$ cat src/rtl/key_ascii_fifo.sv
// Keypad scan code to ASCII converter with a first-word-fall-through FIFO and a sticky overflow flag.
// Optional macro KEY_BACKSPACE_EN: index 14 deletes the newest unread entry instead of storing '*'.
module key_ascii_fifo #(
  parameter int CODE_W   = 4,
  parameter int DEPTH    = 8,
  parameter int INV_CODE = 1,
  parameter int AW       = $clog2(DEPTH)
) (
  input  logic              clk,
  input  logic              rst_n,
  input  logic [CODE_W-1:0] key_code,
  input  logic              key_valid,
  output logic [7:0]        chr_data,
  output logic              chr_valid,
  input  logic              chr_ready,
  output logic [AW:0]       count,
  output logic              full,
  output logic              empty,
  output logic              overflow,
  input  logic              clr_ovf
);

  localparam logic [AW-1:0] PTR_ONE   = 1;
  localparam logic [AW:0]   CNT_ONE   = 1;
  localparam logic [AW:0]   CNT_DEPTH = (AW+1)'(DEPTH);

  function automatic logic [3:0] code_index(input logic [CODE_W-1:0] code);
    return (INV_CODE != 0) ? ~code[3:0] : code[3:0];
  endfunction

  function automatic logic code_illegal(input logic [CODE_W-1:0] code);
    logic [CODE_W+3:0] ext;
    ext = {4'b0000, code};
    return (ext >> 4) != '0;
  endfunction

  function automatic logic [7:0] ascii_of(input logic [3:0] idx, input logic bad);
    logic [7:0] c;
    if (bad) c = 8'h3F;
    else if (idx <= 4'd9) c = 8'h30 + {4'h0, idx};
    else if (idx <= 4'd13) c = 8'h41 + {4'h0, idx - 4'd10};
    else if (idx == 4'd14) c = 8'h2A;
    else c = 8'h20;
    return c;
  endfunction

  logic [7:0]    mem [DEPTH];
  logic [AW-1:0] wr_ptr, rd_ptr, wr_ptr_nxt, rd_ptr_nxt;
  logic [AW:0]   cnt, cnt_nxt;
  logic [3:0]    idx_p0;
  logic          bad_p0, bsp_p0;
  logic [7:0]    ascii_p0;
  logic          pop, push, drop, bsp_del;

  // Stage 0: decode the incoming scan code
  assign idx_p0   = code_index(key_code);
  assign bad_p0   = code_illegal(key_code);
  assign ascii_p0 = ascii_of(idx_p0, bad_p0);

`ifdef KEY_BACKSPACE_EN
  assign bsp_p0 = key_valid & ~bad_p0 & (idx_p0 == 4'd14);
`else
  assign bsp_p0 = 1'b0;
`endif

  assign empty     = (cnt == '0);
  assign full      = (cnt == CNT_DEPTH);
  assign chr_valid = ~empty;
  assign count     = cnt;
  assign chr_data  = empty ? 8'h20 : mem[rd_ptr];

  assign pop     = chr_valid & chr_ready;
  assign push    = key_valid & ~bsp_p0 & (~full | pop);
  assign drop    = key_valid & ~bsp_p0 & full & ~pop;
  // A backspace racing the pop of the only entry removes that entry just once
  assign bsp_del = bsp_p0 & ~empty & ~(pop & (cnt == CNT_ONE));

  always_comb begin
    rd_ptr_nxt = rd_ptr;
    wr_ptr_nxt = wr_ptr;
    cnt_nxt    = cnt;
    if (pop) begin
      rd_ptr_nxt = rd_ptr + PTR_ONE;
      cnt_nxt    = cnt_nxt - CNT_ONE;
    end
    if (push) begin
      wr_ptr_nxt = wr_ptr + PTR_ONE;
      cnt_nxt    = cnt_nxt + CNT_ONE;
    end
    if (bsp_del) begin
      wr_ptr_nxt = wr_ptr - PTR_ONE;
      cnt_nxt    = cnt_nxt - CNT_ONE;
    end
  end

  // Stage 1: storage and control state
  always_ff @(posedge clk) begin
    if (push) mem[wr_ptr] <= ascii_p0;
  end

  always_ff @(posedge clk or negedge rst_n) begin
    if (!rst_n) begin
      wr_ptr   <= '0;
      rd_ptr   <= '0;
      cnt      <= '0;
      overflow <= 1'b0;
    end else begin
      wr_ptr <= wr_ptr_nxt;
      rd_ptr <= rd_ptr_nxt;
      cnt    <= cnt_nxt;
      if (drop) overflow <= 1'b1;
      else if (clr_ovf) overflow <= 1'b0;
    end
  end

endmodule

$ cat config.mk
export PLATFORM = ihp-sg13g2
export DESIGN_NAME = key_ascii_fifo
export DESIGN_NICKNAME = d
export VERILOG_FILES = /design/src/rtl/key_ascii_fifo.sv
export SDC_FILE = /design/constraint.sdc
export NUM_CORES = 1
export LEC_CHECK = 0
export BUFFER_PORTS_ARGS = -buffer_cell sg13g2_buf_2
export CORE_MARGIN = 30
export CORE_UTILIZATION = 54
export CTS_CLUSTER_DIAMETER = 100
export DETAILED_ROUTE_END_ITERATION = 7
export PLACE_DENSITY = 0.83
export REMOVE_ABC_BUFFERS = 1
export SLEW_MARGIN = 20
export SYNTH_ARGS = -nofsm -noshare
export SYNTH_HDL_FRONTEND = slang
export SYNTH_SLANG_ARGS = --single-unit
export TNS_END_PERCENT = 30
$ cat constraint.sdc
create_clock -name clk -period 1.1 [get_ports clk]
set_input_delay 0.055 -clock clk [delete_from_list [all_inputs] [get_ports clk]]
set_output_delay 0.055 -clock clk [all_outputs]
set_load 0.02 [all_outputs]
Word level (Yosys, flattened, before mapping)
Memory sizes are Yosys's and may differ from the RTL's.
Index checks and enable logic that the tools add are counted.
{ "op_classes": {"bitwise": 9, "n_mux": 10, "add_sub_neg": 7, "n_reduce_logical": 2, "eq_ne": 2, "n_lt_le_gt_ge": 2} }
{ "ops": {"columns": ["cell", "n"], "rows": [
  ["$mux 8", 3],
  ["$mux 4", 3],
  ["$add 7x4->8 const A", 1],
  ["$eq 4x4->1 const B", 2],
  ["$le 4x4->1 const B", 2],
  ["$add 6x4->7 const A", 1],
  ["$add 3x1->3 const B", 2],
  ["$add 4x1->4 const B", 1],
  ["$and 1x1->1", 4],
  ["$logic_not 4->1", 1],
  ["$mux 1", 4],
  ["$not 4->4", 1],
  ["$sub 4x1->4 const B", 1],
  ["$sub 4x4->4 const B", 1],
  ["$not 1->1", 3],
  ["$reduce_bool 2->1", 1],
  ["$or 1x1->1", 1]
]} }
{ "totals": {"ff_bits": 11, "mem_bits_rw": 64, "n_memories": 1} }
{ "memory_table": {"columns": ["memory", "words", "width", "rd", "rd_ports_with_merged_regs", "write_ports", "line", "rtl"], "rows": [
  ["mem", 8, 8, 1, 0, 1, "47", "logic [7:0] mem [DEPTH];"]
]} }

Logic depth before layout (Yosys ltp)
{ "logic_depth": {"ltp_word": 7, "mapped_depth": 6, "depth_no_buf": 4} }

Least setup slack after synthesis
Ideal clock, no wire load.
{ "synth_path": {"path_type": "register to register", "from": "register cnt[0], in the netlist count[0]", "to": "register rd_ptr[2]", "stages_incl_launch_ff": 6, "n_path_buf": 1, "synth_period_minus_slack_ns": 1.231, "slack_ns": -0.131, "arrival_time_ns": 1.098, "cell_sequence": "dfrbpq_1 buf_8 nor4_2 inv_2 nand4_1 xnor2_1"} }
{ "synth_between": {"elab_chain_cells": 3} }
{ "synth_rtl": {"columns": ["element", "line", "rtl"], "rows": [
  ["start: declaration", "49", "logic [AW:0] cnt, cnt_nxt;"],
  ["start signal: assignment", "110", "cnt <= cnt_nxt;"],
  ["$logic_not 4->1", "66", "assign empty = (cnt == '0);"],
  ["named net empty", "18", "output logic empty,"],
  ["$not 1->1", null, null],
  ["named net chr_valid", "14", "output logic chr_valid,"],
  ["$and 1x1->1", "72", "assign pop = chr_valid & chr_ready;"],
  ["end signal: assignment", "109", "rd_ptr <= rd_ptr_nxt;"],
  ["end: declaration", "48", "logic [AW-1:0] wr_ptr, rd_ptr, wr_ptr_nxt, rd_ptr_nxt;"]
]} }
The timed path passes the listed nets, and every way through them passes these cells.
A chain may end at the register's enable or synchronous reset.

Worst setup path after layout
{ "layout_path": {"from": "register rd_ptr[1]", "to": "output chr_data[6]"} }
{ "layout_between": {"elab_chain_cells": 2} }
{ "layout_rtl": {"columns": ["element", "line", "rtl"], "rows": [
  ["$mem_v2 8x8", null, null],
  ["$mux 8", "70", "assign chr_data = empty ? 8'h20 : mem[rd_ptr];"],
  ["end: declaration", "13", "output logic [7:0] chr_data,"]
]} }
Every way passes these cells.

==> metrics.txt <==
R2R depth 6; 1st-iter DRT viols 169; pins over their slew limit 0; cell type contributing the most total cell area after synthesis dfrbpq_1; warnings from Yosys 1; total routing usage reported by global routing 0.0562; violations in the final reports max-fanout violations, negative setup slack; effective utilization at floorplan 0.550; count of unique library cells instantiated by Yosys 31; global route total overflow 0; Post-layout nets 443; leakage power summed over all cells 270 nW; post-route worst setup slack -0.180 ns; global routing usage on Metal4 0; share of the synthesized area in the top cell type 0.529; type of the worst setup path flip-flop to output pin; internal reg-to-reg setup slack -0.08 ns; area of all placed cells without fillers 8140 um2; crit path launch type flip-flop; status finished with violations; post-synthesis register bit count 67; power density relative to cell area 1430 nW/um2; kind of end point of the critical path output pin; Area after DPL 6980 um2; FF+latch area 3290 um2; Layout Area Growth over Synthesis 31.3%; RD Place Congestion 0.509; actual transition at the worst max-transition pin 0.495 ns; synthesized instance count 293; core occupancy in the finished layout 0.722; CP arrival 1.22 ns; CORE AREA 11,300 um2; unrepaired setup endpoints after global routing yes; final WL 11.5 mm; Routed Antenna Nets 0; Peak VDD IR 13.9 mV; initial antenna violation count 0; vias in the first global route 2,542; Site Rows 28; Final period util 1.16; max-cap violations 0; worst min-delay path startpoint key_valid; Ant. Diodes 0; share of post-route cells with drive strength above 1 0.234; Metal2 Usage GRT 0.142; max_slew headroom 0.803; Critical R2R Capture mem[0][1]; most frequent cells in the layout dfrbpq_1, mux2_1, tiehi; Clock transition at path regs 0.03 ns; count of buffers from port buffering 23; max-fanout violation count 1; final number of hold-violating endpoints 0; pin count of the biggest net entering global routing 17; DIE WIDTH 167 um; root cell of the clock tree buf_4; critical path fanouts, max 6; Required @ worst endpoint 1.04 ns; Wirelength per Cell 25.9 um; global-route wire length before repair 17.3 mm; Syn Std Cell Area 6200 um2; DR vias/cell 5.65; minimum period implied by the final worst setup slack 1.28 ns; number of tapcells 0; HPWL after detailed placement 7.75 mm; class of the most critical hold timing path input pin to flip-flop; worst hold path endpoint count[1]; worst-skew pair later-pin latency 0.34 ns; Setup Viol. Count Final 67; # placed instances 395; Num CTS Buffers 17; Max Clk Rate 0.781 GHz; number of standard cells in the layout, taps in and fillers out 445; overall via count from detail_route 2,516; clock tree from TritonCTS done; skew final 0.00445 ns; reg2reg start count[2]; chip height 167 um; maximum number of buffers from clock root to sink 2; gr busiest metal Metal2; total design power 11.7 mW; worst hold path depth 4; IO Count 25; Setup Total Neg Slack -3.55 ns; sequential element share of the synthesized area 0.529; Multi-input gate area 2680 um2; Metal3 Usage GRT 0.0886; syn_area_per_cell 21.2 um2; dominant cells by area after synthesis dfrbpq_1, mux2_1, o21ai_1, nand2b_1, mux4_1; most common cell after layout, fill and taps aside dfrbpq_1; remaining routing DRC violations 0; number of H-tree levels 4; number of detailed-routing iterations run before antenna repair 4; die area 27,900 um2; Filler cells 456; sink count of the clock tree 67
cells in the mapped netlist:
master    instances
a21o_1            1
a21oi_1           3
a22oi_1           4
and2_1            1
buf_1             7
buf_2             5
buf_4             2
buf_8             3
dfrbpq_1         67
inv_1             6
inv_2             2
mux2_1           58
mux4_1            7
nand2_1           8
nand2_2           1
nand2b_1         34
nand2b_2          1
nand3_1           4
nand4_1           1
nor2_1           12
nor2b_1          12
nor3_2            2
nor4_1            1
nor4_2            7
o21ai_1          35
or3_1             1
or3_2             1
tiehi             1
tielo             1
xnor2_1           4
xor2_1            1
power by group:
part           internal (mW)  total [mW]  switching, mW
logic                   2.73        4.53           1.80
registers               4.83        5.27          0.442
clock network           1.13        1.85          0.717
kinds of logic (layout without fill, tap and decap cells):
family,Yosys count,in the layout,synth area share
AND/OR/NAND/NOR,86,86,0.140
flip-flops,67,67,0.529
multiplexers,65,65,0.213
AO/OA/AOI/OAI,43,43,0.0647
buffers and inverters,25,122,0.0392
XOR/XNOR,5,5,0.0117
other,2,57,0.00234
metrics by stage:
stage          hold WS, ns  setup WS, ns
3_3_place_gp         0.241       -0.0362
6_report            0.0436        -0.180
4_1_cts             0.0196        -0.180
5_1_grt             0.0331        -0.267
2_1_floorplan        0.152        -0.334
3_5_place_dp         0.250       -0.0481
critical path: stages (launching register included):
cell      delay, ns
dfrbpq_2       0.23
buf_8          0.11
buf_8          0.08
nand2b_1       0.04
o21ai_1        0.05
mux4_1         0.20
nor2_1         0.07
buf_2          0.11
timing repair:
action	4_1_cts	5_1_grt
hold buffers	2	0
setup endpoints to repair	63	68
setup buffers	11	7
hold endpoints to repair	5	0
gates resized for setup	59	14
pin swaps	12	4
how the worst max path moves through the flow:
stage / startpoint / endpoint / slack [ns] / cells past startpoint
2_1_floorplan: count[1] / mem[6][3] / -0.33 / 4
3_3_place_gp: count[1] / mem[6][0] / -0.04 / 5
3_5_place_dp: count[1] / mem[1][2] / -0.05 / 6
4_1_cts: rd_ptr[1] / chr_data[1] / -0.18 / 7
5_1_grt: rd_ptr[1] / chr_data[6] / -0.27 / 7
6_report: rd_ptr[1] / chr_data[6] / -0.18 / 7
registers in the layout (all words and copies together), names as in the netlist:
signal	flops
mem	56
wr_ptr	3
overflow	1
count	4
rd_ptr	3
area by class of cell:
cell class	count	share of cell area
Multi-Input combinational cell	199	0.330
Inverter	8	0.00780
Clock inverter	13	0.00869
Tie cell	57	0.0508
Clock buffer	17	0.0481
Timing Repair Buffer	84	0.151
Sequential cell	67	0.404
routing by layer:
metal   part of all wire  routed length [um]  vias up
Metal1                 -                   -     1322
Metal2              0.55                6350     1151
Metal3              0.44                5020       43
Metal4             0.014                 161        0
Metal5                 0                   0        -
Note: power is estimated with default switching activity, not from simulation.
